Note: the PDK is modified. The flow below ran on ASAP7 with modified .lib files, in which the cells' delays, pin capacitances and power were randomly rescaled. The results are therefore not those of the original ASAP7. The other PDK files (.lef, .gds, wire RC) are unchanged.

[config.mk]
export PLATFORM = asap7
export DESIGN_NAME = imm_ext_pipe
export DESIGN_NICKNAME = d
export VERILOG_FILES = /design/src/rtl/imm_ext_pkg.sv /design/src/rtl/imm_ext_pipe_decode.sv /design/src/rtl/imm_ext_pipe.sv
export SDC_FILE = /design/constraint.sdc
export NUM_CORES = 1
export LEC_CHECK = 0
export BUFFER_PORTS_ARGS = -buffer_cell BUFx2_ASAP7_75t_R
export CAP_MARGIN = 20
export CORE_UTILIZATION = 40
export CORNER = WC
export DETAILED_ROUTE_END_ITERATION = 10
export GPL_TIMING_DRIVEN = 0
export PLACE_DENSITY = 0.72
export SETUP_SLACK_MARGIN = 15.0
export SLEW_MARGIN = 15
export SYNTH_ARGS = -nofsm -noshare
export SYNTH_HDL_FRONTEND = slang
export SYNTH_SLANG_ARGS = --single-unit
export WC_NLDM_LIB_FILES = /design/modified/asap7sc7p5t_AO_RVT_SS_nldm_211120.lib /design/modified/asap7sc7p5t_INVBUF_RVT_SS_nldm_220122.lib /design/modified/asap7sc7p5t_OA_RVT_SS_nldm_211120.lib /design/modified/asap7sc7p5t_SIMPLE_RVT_SS_nldm_211120.lib /design/modified/asap7sc7p5t_SEQ_RVT_SS_nldm_220123.lib
[constraint.sdc]
# times in ps, capacitances in fF
create_clock -name clk -period 416 [get_ports clk]
set_input_delay 20.8 -clock clk [delete_from_list [all_inputs] [get_ports clk]]
set_output_delay 20.8 -clock clk [all_outputs]
set_load 5 [all_outputs]
[src/rtl/imm_ext_pkg.sv]
// Shared types and opcode constants for the LEGv8 immediate extractor.
package imm_ext_pkg;

   typedef enum logic [2:0] {
      FMT_NONE = 3'd0,
      FMT_D    = 3'd1,
      FMT_CB   = 3'd2,
      FMT_B    = 3'd3,
      FMT_I    = 3'd4,
      FMT_IW   = 3'd5
   } fmt_t;

   localparam logic [10:0] OP_LDUR = 11'b11111000010;
   localparam logic [10:0] OP_STUR = 11'b11111000000;
   localparam logic [6:0]  OP_CB7  = 7'b1011010;
   localparam logic [5:0]  OP_B6   = 6'b000101;
   localparam logic [9:0]  OP_ADDI = 10'b1001000100;
   localparam logic [9:0]  OP_SUBI = 10'b1101000100;
   localparam logic [8:0]  OP_MOVZ = 9'b110100101;

endpackage

[src/rtl/imm_ext_pipe_decode.sv]
// Combinational LEGv8 immediate decoder: instr -> {y, fmt}.
// Branch byte-offset scaling is enabled by IMM_EXT_BRANCH_SHL2_EN.
module imm_decode
   import imm_ext_pkg::*;
#(
   parameter int N = 64
) (
   input  logic [31:0]  instr,
   output logic [N-1:0] y,
   output fmt_t         fmt
);

   logic [63:0] wide_s;
   logic [63:0] movz_s;

   // MOVZ halfword placement; upper bits fall off when N < 64.
   always_comb begin
      movz_s = 64'd0;
      case (instr[22:21])
         2'd0:    movz_s = {48'd0, instr[20:5]};
         2'd1:    movz_s = {32'd0, instr[20:5], 16'd0};
         2'd2:    movz_s = {16'd0, instr[20:5], 32'd0};
         2'd3:    movz_s = {instr[20:5], 48'd0};
         default: movz_s = 64'd0;
      endcase
   end

   // Priority-ordered format match and extension to 64 bits.
   always_comb begin
      wide_s = 64'd0;
      fmt    = FMT_NONE;
      if ((instr[31:21] == OP_LDUR) || (instr[31:21] == OP_STUR)) begin
         wide_s = {{55{instr[20]}}, instr[20:12]};
         fmt    = FMT_D;
      end else if (instr[31:25] == OP_CB7) begin
`ifdef IMM_EXT_BRANCH_SHL2_EN
         wide_s = {{43{instr[23]}}, instr[23:5], 2'b00};
`else
         wide_s = {{45{instr[23]}}, instr[23:5]};
`endif
         fmt    = FMT_CB;
      end else if (instr[31:26] == OP_B6) begin
`ifdef IMM_EXT_BRANCH_SHL2_EN
         wide_s = {{36{instr[25]}}, instr[25:0], 2'b00};
`else
         wide_s = {{38{instr[25]}}, instr[25:0]};
`endif
         fmt    = FMT_B;
      end else if ((instr[31:22] == OP_ADDI) || (instr[31:22] == OP_SUBI)) begin
         wide_s = {52'd0, instr[21:10]};
         fmt    = FMT_I;
      end else if (instr[31:23] == OP_MOVZ) begin
         wide_s = movz_s;
         fmt    = FMT_IW;
      end else begin
         wide_s = 64'd0;
         fmt    = FMT_NONE;
      end
   end

   assign y = wide_s[N-1:0];

endmodule

[src/rtl/imm_ext_pipe.sv]
// Registered immediate extractor with a 2-entry valid/ready output queue.
// Optional branch byte-offset scaling: define IMM_EXT_BRANCH_SHL2_EN.
module imm_ext_pipe
   import imm_ext_pkg::*;
#(
   parameter int N     = 64,
   parameter int CNT_W = 16
) (
   input  logic             clk,
   input  logic             reset,
   input  logic             in_valid,
   output logic             in_ready,
   input  logic [31:0]      instr,
   output logic             out_valid,
   input  logic             out_ready,
   output logic [N-1:0]     y,
   output fmt_t             fmt,
   output logic [CNT_W-1:0] unk_cnt
);

   logic [N-1:0]     dec_y_s;
   fmt_t             dec_fmt_s;
   logic             push_s;
   logic             pop_s;

   logic [N-1:0]     head_y_r;
   fmt_t             head_fmt_r;
   logic [N-1:0]     tail_y_r;
   fmt_t             tail_fmt_r;
   logic [1:0]       count_r;
   logic [CNT_W-1:0] unk_r;

   imm_decode #(.N(N)) u_decode (
      .instr (instr),
      .y     (dec_y_s),
      .fmt   (dec_fmt_s)
   );

   assign in_ready  = !reset && (count_r != 2'd2);
   assign out_valid = (count_r != 2'd0);
   assign push_s    = in_valid && in_ready;
   assign pop_s     = out_valid && out_ready;
   assign y         = head_y_r;
   assign fmt       = head_fmt_r;
   assign unk_cnt   = unk_r;

   // Shift-style queue: head is always the oldest entry and drives the outputs.
   always_ff @(posedge clk) begin
      if (reset) begin
         head_y_r   <= '0;
         head_fmt_r <= FMT_NONE;
         tail_y_r   <= '0;
         tail_fmt_r <= FMT_NONE;
         count_r    <= 2'd0;
      end else begin
         case ({push_s, pop_s})
            2'b10: begin
               if (count_r == 2'd0) begin
                  head_y_r   <= dec_y_s;
                  head_fmt_r <= dec_fmt_s;
               end else begin
                  tail_y_r   <= dec_y_s;
                  tail_fmt_r <= dec_fmt_s;
               end
               count_r <= count_r + 2'd1;
            end
            2'b01: begin
               head_y_r   <= tail_y_r;
               head_fmt_r <= tail_fmt_r;
               count_r    <= count_r - 2'd1;
            end
            2'b11: begin
               // Only reachable at count 1: the new entry replaces the leaving head.
               if (count_r == 2'd1) begin
                  head_y_r   <= dec_y_s;
                  head_fmt_r <= dec_fmt_s;
               end else begin
                  head_y_r   <= tail_y_r;
                  head_fmt_r <= tail_fmt_r;
                  tail_y_r   <= dec_y_s;
                  tail_fmt_r <= dec_fmt_s;
               end
            end
            default: begin
               count_r <= count_r;
            end
         endcase
      end
   end

   // Saturating count of accepted instructions that matched no format.
   always_ff @(posedge clk) begin
      if (reset) begin
         unk_r <= '0;
      end else if (push_s && (dec_fmt_s == FMT_NONE) && (unk_r != {CNT_W{1'b1}})) begin
         unk_r <= unk_r + {{(CNT_W-1){1'b0}}, 1'b1};
      end else begin
         unk_r <= unk_r;
      end
   end

endmodule
[asap7_excerpts/config.mk]
# Some lines of asap7/config.mk
# The design's config.mk overrides what is set with ?=.
export DONT_USE_CELLS          = *x1p*_ASAP7* *xp*_ASAP7*
export DONT_USE_CELLS          += SDF* ICG*
export IO_PLACER_H             ?= M4
export IO_PLACER_V             ?= M5
export PLACE_DENSITY ?= 0.60
export MIN_ROUTING_LAYER       ?= M2
export MIN_CLK_ROUTING_LAYER   ?= M4
export MAX_ROUTING_LAYER       ?= M7
[asap7_excerpts/tech.lef]
# Some lines of asap7/lef/asap7_tech_1x_201209.lef
LAYER M1
  TYPE ROUTING ;
  DIRECTION VERTICAL ;
  PITCH 0.036 ;
  WIDTH 0.018 ;
END M1
LAYER M2
  TYPE ROUTING ;
  DIRECTION HORIZONTAL ;
  WIDTH 0.018 ;
  PITCH 0.045 0.036 ;
END M2
LAYER M3
  TYPE ROUTING ;
  DIRECTION VERTICAL ;
  PITCH 0.036 ;
  WIDTH 0.018 ;
END M3
LAYER M4
  TYPE ROUTING ;
  DIRECTION HORIZONTAL ;
  PITCH 0.048 ;
  WIDTH 0.024 ;
END M4
LAYER M5
  TYPE ROUTING ;
  DIRECTION VERTICAL ;
  PITCH 0.048 ;
  WIDTH 0.024 ;
END M5
LAYER M6
  TYPE ROUTING ;
  DIRECTION HORIZONTAL ;
  PITCH 0.064 ;
  WIDTH 0.032 ;
END M6
LAYER M7
  TYPE ROUTING ;
  DIRECTION VERTICAL ;
  PITCH 0.064 ;
  WIDTH 0.032 ;
  TYPE ROUTING ;
  DIRECTION VERTICAL ;
END M7
# Some lines of asap7/lef/asap7sc7p5t_28_R_1x_220121a.lef
SITE asap7sc7p5t
  CLASS CORE ;
  SIZE 0.054 BY 0.270 ;
END asap7sc7p5t
[asap7_excerpts/setRC.tcl]
# Some lines of asap7/setRC.tcl
# kohm/um and fF/um, for estimates until the routed wires are extracted.
set_layer_rc -layer M2 -resistance 4.62311E-02 -capacitance 1.84542E-01
set_layer_rc -layer M3 -resistance 3.63251E-02 -capacitance 1.53955E-01
set_layer_rc -layer M4 -resistance 2.03083E-02 -capacitance 1.89434E-01
set_layer_rc -layer M5 -resistance 1.93005E-02 -capacitance 1.71593E-01
set_layer_rc -layer M6 -resistance 1.18619E-02 -capacitance 1.76146E-01
set_layer_rc -layer M7 -resistance 1.25311E-02 -capacitance 1.47030E-01
set_wire_rc -signal -resistance 3.23151E-02 -capacitance 1.73323E-01
set_wire_rc -clock -resistance 5.13971E-02 -capacitance 1.44549E-01
[asap7_excerpts/modified/cells.lib]
/* modified .lib (not the original values) */
/* An excerpt, not the whole library; the values are the modified ones that the flow read. It holds,
   for a selection of cell families, the type with the most instances after synthesis (run 1). Some
   cells of the worst setup path after synthesis (run 1) are included. Delay tables are given for
   some arcs of that path, cut to the rows and columns near its slews and loads. Of an arc's
   conditions, only those that set its delay on the path are kept. The other tables are samples, cut
   to their first index points. All files have the units and conditions of the first. Everything
   else is left out. */
/* /design/modified/asap7sc7p5t_AO_RVT_SS_nldm_211120.lib (modified) */
library (asap7sc7p5t_AO_RVT_SS_nldm_211120) {
  delay_model : table_lookup;
  capacitive_load_unit (1,ff);
  leakage_power_unit : "1pW";
  time_unit : "1ps";
  voltage_unit : "1V";
  input_threshold_pct_fall : 50;
  input_threshold_pct_rise : 50;
  nom_voltage : 0.63;
  output_threshold_pct_fall : 50;
  output_threshold_pct_rise : 50;
  slew_lower_threshold_pct_fall : 10;
  slew_lower_threshold_pct_rise : 10;
  slew_upper_threshold_pct_fall : 90;
  slew_upper_threshold_pct_rise : 90;
  lu_table_template (delay_template_7x7_x1) {
    variable_1 : input_net_transition;
    variable_2 : total_output_net_capacitance;
  }
  power_lut_template (power_template_7x7_x1) {
    variable_1 : input_transition_time;
    variable_2 : total_output_net_capacitance;
  }
  cell (AO21x1_ASAP7_75t_R) {
    area : 0.08748;
    leakage_power () {
      value : 909.475;
    }
    pin (Y) {
      direction : output;
      function : "(A1 * A2) + (B)";
      timing () {
        related_pin : "A1";
        timing_sense : positive_unate;
        timing_type : combinational;
        cell_rise (delay_template_7x7_x1) {
          index_1 ("5, 10");
          index_2 ("0.72, 1.44");
          values ( \
            "13.4917, 16.3627", \
            "14.1821, 17.0548" \
          );
        }
      }
      internal_power () {
        related_pin : "B";
        when : "(!A1 * !A2)";
        rise_power (power_template_7x7_x1) {
          index_1 ("5, 10, 20");
          index_2 ("0.72, 1.44");
          values ( \
            "0.120548, 0.124503", \
            "0.117057, 0.121164", \
            "0.110636, 0.114271" \
          );
        }
      }
    }
    pin (A1) {
      direction : input;
      capacitance : 0.504216;
    }
    pin (A2) {
      direction : input;
      capacitance : 0.517687;
    }
    pin (B) {
      direction : input;
      capacitance : 0.518558;
    }
  }
}
/* /design/modified/asap7sc7p5t_INVBUF_RVT_SS_nldm_220122.lib (modified) */
library (asap7sc7p5t_INVBUF_RVT_SS_nldm_211120) {
  lu_table_template (delay_template_7x7_x1) {
    variable_1 : input_net_transition;
    variable_2 : total_output_net_capacitance;
  }
  cell (BUFx2_ASAP7_75t_R) {
    area : 0.0729;
    leakage_power () {
      value : 1376.71;
    }
    pin (Y) {
      direction : output;
      function : "A";
      timing () {
        related_pin : "A";
        timing_sense : positive_unate;
        timing_type : combinational;
        cell_rise (delay_template_7x7_x1) {
          index_1 ("5, 10, 20");
          index_2 ("1.44, 2.88");
          values ( \
            "21.2342, 25.8432", \
            "22.8847, 27.5143", \
            "26.0104, 30.5982" \
          );
        }
      }
    }
    pin (A) {
      direction : input;
      capacitance : 0.47611;
    }
  }
  cell (INVx1_ASAP7_75t_R) {
    area : 0.04374;
    leakage_power () {
      value : 495.011;
    }
    pin (Y) {
      direction : output;
      function : "!A";
      timing () {
        related_pin : "A";
        timing_sense : negative_unate;
        timing_type : combinational;
        cell_rise (delay_template_7x7_x1) {
          index_1 ("5, 10");
          index_2 ("0.72, 1.44, 2.88");
          values ( \
            "6.06098, 8.92021, 14.566", \
            "7.14036, 10.0193, 15.6716" \
          );
        }
      }
    }
    pin (A) {
      direction : input;
      capacitance : 0.648218;
    }
  }
}
/* /design/modified/asap7sc7p5t_OA_RVT_SS_nldm_211120.lib (modified) */
library (asap7sc7p5t_OA_RVT_SS_nldm_211120) {
  lu_table_template (delay_template_7x7_x1) {
    variable_1 : input_net_transition;
    variable_2 : total_output_net_capacitance;
  }
  power_lut_template (power_template_7x7_x1) {
    variable_1 : input_transition_time;
    variable_2 : total_output_net_capacitance;
  }
  cell (OA211x2_ASAP7_75t_R) {
    area : 0.11664;
    leakage_power () {
      value : 1279.49;
    }
    pin (Y) {
      direction : output;
      function : "(A1 * B * C) + (A2 * B * C)";
      timing () {
        related_pin : "A1";
        timing_sense : positive_unate;
        timing_type : combinational;
        cell_rise (delay_template_7x7_x1) {
          index_1 ("5, 10");
          index_2 ("1.44, 2.88, 5.76");
          values ( \
            "28.3754, 33.2688, 41.4599", \
            "29.4161, 34.2974, 42.4984" \
          );
        }
      }
      internal_power () {
        related_pin : "C";
        when : "(!A1 * A2 * B)";
        rise_power (power_template_7x7_x1) {
          index_1 ("5, 10");
          index_2 ("1.44, 2.88, 5.76");
          values ( \
            "0.170161, 0.17462, 0.18096", \
            "0.169361, 0.173833, 0.180232" \
          );
        }
      }
    }
    pin (A1) {
      direction : input;
      capacitance : 0.488719;
    }
    pin (A2) {
      direction : input;
      capacitance : 0.519915;
    }
    pin (B) {
      direction : input;
      capacitance : 0.394137;
    }
    pin (C) {
      direction : input;
      capacitance : 0.405168;
    }
  }
}
/* /design/modified/asap7sc7p5t_SIMPLE_RVT_SS_nldm_211120.lib (modified) */
library (asap7sc7p5t_SIMPLE_RVT_SS_nldm_211120) {
  lu_table_template (delay_template_7x7_x1) {
    variable_1 : input_net_transition;
    variable_2 : total_output_net_capacitance;
  }
  cell (AND2x2_ASAP7_75t_R) {
    area : 0.08748;
    pin (Y) {
      direction : output;
      function : "(A * B)";
      timing () {
        related_pin : "B";
        timing_sense : positive_unate;
        timing_type : combinational;
        cell_rise (delay_template_7x7_x1) {
          index_1 ("10, 20");
          index_2 ("1.44, 2.88");
          values ( \
            "22.8245, 27.1997", \
            "25.304, 29.6673" \
          );
        }
      }
    }
    pin (A) {
      direction : input;
      capacitance : 0.519095;
    }
    pin (B) {
      direction : input;
      capacitance : 0.56885;
    }
  }
  cell (AND3x1_ASAP7_75t_R) {
    area : 0.08748;
    leakage_power () {
      value : 603.12;
    }
    pin (Y) {
      direction : output;
      function : "(A * B * C)";
    }
    pin (A) {
      direction : input;
      capacitance : 0.636455;
    }
    pin (B) {
      direction : input;
      capacitance : 0.592914;
    }
    pin (C) {
      direction : input;
      capacitance : 0.591998;
    }
  }
  cell (NAND2x1_ASAP7_75t_R) {
    area : 0.08748;
    leakage_power () {
      value : 683.333;
    }
    pin (Y) {
      direction : output;
      function : "(!A) + (!B)";
      timing () {
        related_pin : "A";
        timing_sense : negative_unate;
        timing_type : combinational;
        cell_rise (delay_template_7x7_x1) {
          index_1 ("5, 10, 20");
          index_2 ("0.72, 1.44");
          values ( \
            "13.2847, 17.497", \
            "14.7439, 18.9924", \
            "17.8835, 22.1063" \
          );
        }
      }
    }
    pin (A) {
      direction : input;
      capacitance : 1.04514;
    }
    pin (B) {
      direction : input;
      capacitance : 1.04462;
    }
  }
  cell (NOR2x1_ASAP7_75t_R) {
    area : 0.08748;
    leakage_power () {
      value : 622.164;
    }
    pin (Y) {
      direction : output;
      function : "(!A * !B)";
      timing () {
        related_pin : "A";
        timing_sense : negative_unate;
        timing_type : combinational;
        cell_rise (delay_template_7x7_x1) {
          index_1 ("5, 10");
          index_2 ("0.72, 1.44, 2.88");
          values ( \
            "12.4108, 16.5494, 24.7362", \
            "13.8634, 18.0326, 26.2531" \
          );
        }
      }
    }
    pin (A) {
      direction : input;
      capacitance : 0.864989;
    }
    pin (B) {
      direction : input;
      capacitance : 0.879202;
    }
  }
  cell (OR3x1_ASAP7_75t_R) {
    area : 0.08748;
    leakage_power () {
      value : 480.696;
    }
    pin (Y) {
      direction : output;
      function : "(A) + (B) + (C)";
    }
    pin (A) {
      direction : input;
      capacitance : 0.565654;
    }
    pin (B) {
      direction : input;
      capacitance : 0.52623;
    }
    pin (C) {
      direction : input;
      capacitance : 0.526767;
    }
  }
  cell (OR4x1_ASAP7_75t_R) {
    area : 0.10206;
    pin (Y) {
      direction : output;
      function : "(A) + (B) + (C) + (D)";
      timing () {
        related_pin : "A";
        timing_sense : positive_unate;
        timing_type : combinational;
        cell_fall (delay_template_7x7_x1) {
          index_1 ("20, 40, 80");
          index_2 ("1.44, 2.88");
          values ( \
            "48.1124, 56.3996", \
            "52.097, 60.3678", \
            "60.4432, 68.8461" \
          );
        }
      }
    }
    pin (A) {
      direction : input;
      capacitance : 0.570608;
    }
    pin (B) {
      direction : input;
      capacitance : 0.525176;
    }
    pin (C) {
      direction : input;
      capacitance : 0.521029;
    }
    pin (D) {
      direction : input;
      capacitance : 0.540694;
    }
  }
  cell (XNOR2x2_ASAP7_75t_R) {
    area : 0.16038;
    leakage_power () {
      value : 1246.38;
    }
    pin (Y) {
      direction : output;
      function : "(A * B) + (!A * !B)";
      timing () {
        related_pin : "B";
        timing_sense : negative_unate;
        timing_type : combinational;
        when : "!A";
        cell_rise (delay_template_7x7_x1) {
          index_1 ("10, 20, 40, 80");
          index_2 ("1.44, 2.88, 5.76");
          values ( \
            "30.2348, 33.8486, 40.4883", \
            "32.2788, 35.8871, 42.5426", \
            "36.1597, 39.7741, 46.5197", \
            "41.5466, 45.1508, 51.798" \
          );
        }
      }
    }
    pin (A) {
      direction : input;
      capacitance : 0.938279;
    }
    pin (B) {
      direction : input;
      capacitance : 0.893143;
    }
  }
}
/* /design/modified/asap7sc7p5t_SEQ_RVT_SS_nldm_220123.lib (modified) */
library (asap7sc7p5t_SEQ_RVT_SS_nldm_220123) {
  lu_table_template (delay_template_7x7) {
    variable_1 : input_net_transition;
    variable_2 : total_output_net_capacitance;
  }
  power_lut_template (passive_power_template_7x1) {
    variable_1 : input_transition_time;
  }
  cell (DFFHQNx1_ASAP7_75t_R) {
    area : 0.2916;
    leakage_power () {
      value : 2046.36;
    }
    pin (QN) {
      direction : output;
      function : "IQN";
      timing () {
        related_pin : "CLK";
        timing_sense : non_unate;
        timing_type : rising_edge;
        cell_fall (delay_template_7x7) {
          index_1 ("5, 10, 20");
          index_2 ("2.88, 5.76");
          values ( \
            "75.8767, 91.87", \
            "77.4069, 93.4046", \
            "80.4387, 96.4429" \
          );
        }
      }
    }
    pin (CLK) {
      direction : input;
      capacitance : 0.46897;
      internal_power () {
        when : "(!D * !QN)";
        fall_power (passive_power_template_7x1) {
          index_1 ("5, 10");
          values ( \
            "0.600232, 0.597435" \
          );
        }
      }
    }
    pin (D) {
      direction : input;
      capacitance : 0.550962;
    }
    ff (IQN,IQNN) {
      clocked_on : "CLK";
      next_state : "!D";
    }
  }
}
# results with the modified .lib
# Cells and area after synthesis (run 1), for the excerpt's cell types
# synth_cell_usage
cell	count	total_area_um2
DFFHQNx1	152	44.323
INVx1	125	5.468
OA211x2	101	11.781
AO21x1	96	8.398
BUFx2	74	5.395
NAND2x1	55	4.811
AND3x1	34	2.974
OR3x1	27	2.362
AND2x2	25	2.187
NOR2x1	13	1.137
OR4x1	7	0.714
XNOR2x2	1	0.160
other types (28)	168	21.564
total	878	111.275

# Worst setup path after synthesis (run 1), arc by arc
# No wires, ideal clock.
# synth_path_start
kind	reg2reg
launch_clock_arrival_ps	0.0
# synth_arcs
cell	arc	edges	input_transition_ps	output_load_fF	arc_delay_ps
DFFHQNx1	CLK->QN	rise->fall	0.0	4.10	81.1
OR4x1	A->Y	fall->fall	55.7	1.62	56.4
OR3x1	C->Y	fall->fall	26.5	3.61	54.1
OR3x1	A->Y	fall->fall	38.5	2.43	49.2
OR5x1	E->Y	fall->fall	29.2	1.38	67.0
XNOR2x2	B->Y	fall->rise	27.6	0.57	31.6
AND2x2	B->Y	rise->rise	10.1	0.55	20.1
# synth_path_end
arrival_time_ps	359.6
t_required_ps	393.0
path_slack_ps	33.4

# results with the modified .lib
==> results of run 1 <==
[power breakdown]
part | internal [mW] | switching (mW)
clock network | 0.189 | 0.147
registers | 0.490 | 0.0126
logic | 0.0905 | 0.0901
total | 0.769 | 0.249
[synth_stat cells (all sizes together), types with 3 or more instances]
cell type	count
AO221	16
OA21	20
AND4	9
AOI21	9
AND5	3
OA211	101
NOR2	14
OR3	27
DFFHQN	152
AOI211	5
BUF	82
NAND2	56
AND3	40
AOI22	47
OAI22	4
AO32	16
INV	126
OR2	8
OR4	10
AO21	96
AND2	25
[kinds of logic (layout without fill, tap and decap cells)]
kind of cell,after synthesis,count (layout)
XOR/XNOR,1,1
AND/OR/NAND/NOR,195,195
flip-flops,152,152
AO/OA/AOI/OAI,322,322
buffers and inverters,208,422
[worst paths after layout]
kind / start / slack [ps] / depth (start not counted) / to
worst max-delay path: unk_cnt[1] / 18 / 6 / unk_cnt[13]
worst min-delay path: reset / 3 / 4 / unk_cnt[9]
worst max register to register: unk_cnt[1] / 18 / 6 / unk_cnt[13]
worst min register to register: unk_cnt[9] / 68 / 1 / unk_cnt[9]
[final cells by class]
class,instances,area [sq um]
fillers,1514,141
flip-flops and latches,152,44.3
plain buffers,82,6.33
well taps,122,3.56
clock buffers,19,3.56
clock inverters,13,1.34
inverters,126,5.53
repair buffers,182,13.3
multi-input cells,518,55.1
[metal layers]
metal  vias to the layer above  GRT usage (%)  part of all wire (%)
M3                         706           20.1                    47
M5                           0           2.29                   3.1
M4                         108           2.85                    12
M1                        3512              -                     -
M6                           0              0                     0
M2                        4968           24.4                    38
M7                           -              0                     0
[worst reg2reg max path, delay by kind of cell (launching register included)]
| family | cells | stage delay (ps) |
|---|---|---|
| XOR/XNOR | 1 | 32 |
| flip-flops | 1 | 85 |
| AND/OR/NAND/NOR | 5 | 262 |
[state kept, by name, indices dropped and copies added (netlist names)]
name and flops:
count_r 2, tail_y_r 64, y 64, fmt 3, unk_cnt 16, tail_fmt_r 3
[timing repair]
item                       CTS  global route
pin swaps                    0             1
setup endpoints to repair    1             3
setup buffers                1             2
hold buffers                60             2
hold endpoints to repair    75             2
==> impl_metrics.json, run 1 <==
{
  "status": "complete, no violations",
  "final_cell_mix": "BUFx2, DFFHQNx1, INVx1",
  "m3WireLength_microns": 1400,
  "timing.final.crit_period_ps": 398,
  "synth.area.top_cells": "DFFHQNx1, OA211x2, AO21x1, AOI22x1, INVx1",
  "leakagePower_nw": 1130,
  "dieArea_sq_um": 349,
  "worstMarginPinSlew_ps": 98.2,
  "netlist_area_sq_um": 111,
  "p_per_area_nw_per_um2": 7670,
  "rsz0062_at_grt": "no",
  "synth_cell_types": 40,
  "fin_crit_sh_pct": 95.7,
  "synth_top_cell_by_area": "DFFHQNx1",
  "fin_area_sq_um": 133,
  "relSlewSlack_pct": 69.3,
  "crit_fanout": 6,
  "drive_gt1_share_pct": 43.0,
  "die_y_microns": 18.7,
  "fin_skew_ps": 7.79,
  "hp-class": "input pin to register",
  "pre_cts_ws_ps": 16.0,
  "worstPathArrival_ps": 484,
  "hold_viol": 0,
  "cp-end-kind": "register",
  "drcViolationCount": 0,
  "synth_seq_cells": 152,
  "p_total_mw": 1.02,
  "grt_max_degree": 17,
  "drtIter0Drc": 248,
  "detailed_place.area_sq_um": 123,
  "hold_ws_ps": 3.30,
  "start_util_pct": 40.6,
  "worst_slack_ps": 18.1,
  "slowest_stage": "DFFHQNx1",
  "clk_pin_slew_ps": 21,
  "fmax_mhz": 2510,
  "ir_worst_vdd_mv": 3.95,
  "setup_tns_ps": 0,
  "viasPerCell": 7.66,
  "cts_buffers": 17,
  "worst-setup-path-type": "register to register",
  "wl_microns": 2970,
  "synth_simple_gate_area_share_pct": 16.2,
  "first_pass_iters": 4,
  "nets": 1115,
  "drtAntennaViolNets": 0,
  "async_flop_share_pct": 0,
  "post-dp-hpwl_microns": 2170,
  "grt_pass1_wl_microns": 4440,
  "wl_m2_microns": 1110,
  "final_common_cell": "BUFx2",
  "synth_top_area_share_pct": 39.8,
  "crit_top_cell": "OR3x1",
  "coreArea_sq_um": 274,
  "grt_usage_pct": 10.2,
  "cts_buffer_depth": 2,
  "port_buffers": 117,
  "area_delta_synth_final_pct": 19.6,
  "ys_seq_area_share_pct": 39.8,
  "setup_viol": 0,
  "synth_comb_area_leader": "compound AO/OA/AOI/OAI gates",
  "synth_xor_area_share_pct": 0.144,
  "dr_wl_m4_microns": 359,
  "cp_cell_sequence": "OR4x1 > OR3x1 > OR3x1 > OR5x1 > XNOR2x2 > AND2x2",
  "clock_sinks": 152,
  "avgSynthCellArea_sq_um": 0.127,
  "cpPeakStageDelay_ps": 85,
  "num_vias": 9294,
  "worstPathRequired_ps": 502,
  "clk_latency_ps": 106,
  "ys.flop_type": "DFFHQNx1",
  "cts_resized": 0,
  "finalMaxSlewViolations": 0,
  "synth_compound_area_share_pct": 33.2,
  "die_w_microns": 18.7,
  "grt_overflow": 0,
  "gp_congestion": 0.591,
  "path_buf_inv": 0,
  "drv_cap": 0,
  "cts_root_buffer": "BUFx4",
  "yosysWarnings": 1,
  "rows": 61,
  "cp_top_family": "simple AND/OR/NAND/NOR gates",
  "syn-num-nets": 914,
  "grt_pass1_vias": 8327,
  "stdcell_count": 1214,
  "antennaDiodeCount": 0,
  "synth_fa_ha_area_share_pct": 0,
  "post_drt_wl_per_cell_microns": 2.44,
  "critPathLaunchType": "register",
  "syn-instance-count": 878,
  "post-route-util_pct": 48.6,
  "h-tree-depth": 4,
  "io_pins": 121,
  "cts_tree": "done",
  "placed_cells": 1117
}
Power figures use the tool's default switching activity.
==> run 2, diff against run 1 <==
--- a/config.mk
+++ b/config.mk
@@ -9,6 +9,7 @@
 export CAP_MARGIN = 20
 export CORE_UTILIZATION = 40
 export CORNER = WC
+export CTS_BUF_LIST = BUFx16f_ASAP7_75t_R
 export DETAILED_ROUTE_END_ITERATION = 10
 export GPL_TIMING_DRIVEN = 0
 export PLACE_DENSITY = 0.72
# results with the modified .lib
==> run 2 against run 1 <==
Against the previous run: sequential power grew 0.8%; core utilization shrank 0.84 points; via count shrank 2.6%; sequential share of layout area grew 0.59 points; hold slack lost 0.71 ps; non-clock buffer count shrank 59; routed wire length shrank 2.5%; design area shrank 1.7%; clock power grew 35%; largest power group unchanged; highest routed layer unchanged.
==> impl_metrics.json, run 2 (same netlist as run 1, synthesis figures left out) <==
{
  "area_delta_synth_final_pct": 17.5,
  "relSlewSlack_pct": 70.3,
  "p_per_area_nw_per_um2": 8660,
  "hold_ws_ps": 2.59,
  "fin_skew_ps": 7.44,
  "dr_wl_m4_microns": 345,
  "post-dp-hpwl_microns": 2170,
  "worstPathRequired_ps": 468,
  "cts_buffer_depth": 2,
  "status": "complete, no violations",
  "cp_top_family": "simple AND/OR/NAND/NOR gates",
  "grt_pass1_wl_microns": 4330,
  "viasPerCell": 7.84,
  "cp_cell_sequence": "OR4x1 > OR3x1 > OR3x1 > OR5x1 > XNOR2x2 > AND2x2",
  "r2r_cells": 6,
  "fill_cells": 1483,
  "fmax_mhz": 2530,
  "gp_congestion": 0.591,
  "endpoint": "unk_cnt[13]",
  "cts_resized": 0,
  "setup_tns_ps": 0,
  "start_util_pct": 40.6,
  "startpoint": "unk_cnt[0]",
  "rows": 61,
  "grt_pass1_vias": 8057,
  "cts_buffers": 17,
  "worstPathArrival_ps": 448,
  "cts_tree": "done",
  "crit_top_cell": "OR3x1",
  "leakagePower_nw": 1120,
  "drv_cap": 0,
  "hold_viol": 0,
  "finalMaxSlewViolations": 0,
  "clk_latency_ps": 71,
  "antennaDiodeCount": 0,
  "final_cell_mix": "BUFx2, DFFHQNx1, INVx1",
  "grt_max_degree": 17,
  "final_common_cell": "BUFx2",
  "dieArea_sq_um": 349,
  "first_pass_iters": 4,
  "worstMarginPinSlew_ps": 95.0,
  "wl_microns": 2890,
  "die_w_microns": 18.7,
  "post_drt_wl_per_cell_microns": 2.50,
  "r2r_slack_ps": 20,
  "h-tree-depth": 4,
  "nets": 1056,
  "grt_overflow": 0,
  "rsz0062_at_grt": "no",
  "io_pins": 121,
  "hp-class": "input pin to register",
  "num_vias": 9050,
  "drive_gt1_share_pct": 39.6,
  "ir_worst_vdd_mv": 4.84,
  "crit_cells": 6,
  "slowest_stage": "DFFHQNx1",
  "timing.final.crit_period_ps": 396,
  "worst-setup-path-type": "register to register",
  "die_y_microns": 18.7,
  "clock_sinks": 152,
  "path_buf_inv": 0,
  "setup_viol": 0,
  "reg2reg_from": "unk_cnt[0]",
  "critPathLaunchType": "register",
  "cpPeakStageDelay_ps": 85,
  "p_total_mw": 1.13,
  "grt_usage_pct": 9.91,
  "crit_fanout": 6,
  "drtIter0Drc": 231,
  "drtAntennaViolNets": 0,
  "fin_crit_sh_pct": 95.1,
  "cp-end-kind": "register",
  "cts_root_buffer": "BUFx16f",
  "clk_pin_slew_ps": 17,
  "dr.max_layer_used": "M5",
  "wl_m2_microns": 1090,
  "coreArea_sq_um": 274,
  "reg2reg_to": "unk_cnt[13]",
  "drcViolationCount": 0,
  "port_buffers": 117,
  "m3WireLength_microns": 1350
}
## run 2: cell count changes in the layout (fill, tap and decap cells not counted)
cell,change
BUFx3,+1
INVx1,+2
BUFx2,-61
BUFx4f,-1
BUFx4,-1
BUFx16f,+17
BUFx10,-16
## run 2: per-layer routing
metal	vias to the layer above	global-route usage, %
M5	0	2.65
M3	720	19.3
M4	105	2.79
M7	-	0
M2	4831	23.8
M1	3394	-
M6	0	0
## run 2: power by group
| group | total, mW | switching (mW) | internal [mW] |
|---|---|---|---|
| Combinational | 0.173 | 0.0879 | 0.0840 |
| Sequential | 0.506 | 0.0128 | 0.493 |
| Clock | 0.454 | 0.161 | 0.292 |
| Total | 1.13 | 0.262 | 0.870 |
## run 2: area by class of cell
cell class,count,area (sq um),area share [%]
plain buffers,82,6.33,4.84
clock buffers,17,5.45,4.17
clock inverters,15,1.43,1.09
inverters,126,5.53,4.23
multi-input cells,518,55.1,42.1
flip-flops and latches,152,44.3,33.9
well taps,122,3.56,2.72
repair buffers,123,9.03,6.90
## run 2: worst min path at each step
stage	start	end	slack [ps]	depth (start not counted)
global route	instr[8]	y[35]	3	3
global placement	reset	tail_y_r[53]	57	3
detailed placement	reset	tail_y_r[56]	58	3
finish	instr[18]	y[13]	3	4
CTS	reset	tail_y_r[56]	1	4
floorplan	instr[23]	tail_y_r[23]	24	2
## run 2: stage by stage
step / cell area [sq um] / setup WS, ps / cells / util, %
after detailed placement: 123 / 16.0 / 1117 / 45.0
after floorplan: 111 / 33.4 / 878 / -
final: 131 / 20.5 / 1155 / 47.7
after CTS: 130 / 18.1 / 1151 / 47.6
after global routing: 131 / 16.3 / 1155 / 47.7
after global placement: 123 / 15.9 / 1117 / 45.0
## run 2: timing repair
item | 4_1_cts | 5_1_grt
setup buffers | 0 | 4
hold buffers | 2 | 0
endpoints found under the hold margin | 3 | 0
setup endpoints to repair | 0 | 4
## run 2: worst min-delay path, stage by stage
cell and delay [ps]:
BUFx2 31, AOI211x1 13, AO221x1 14, NOR2x1 9
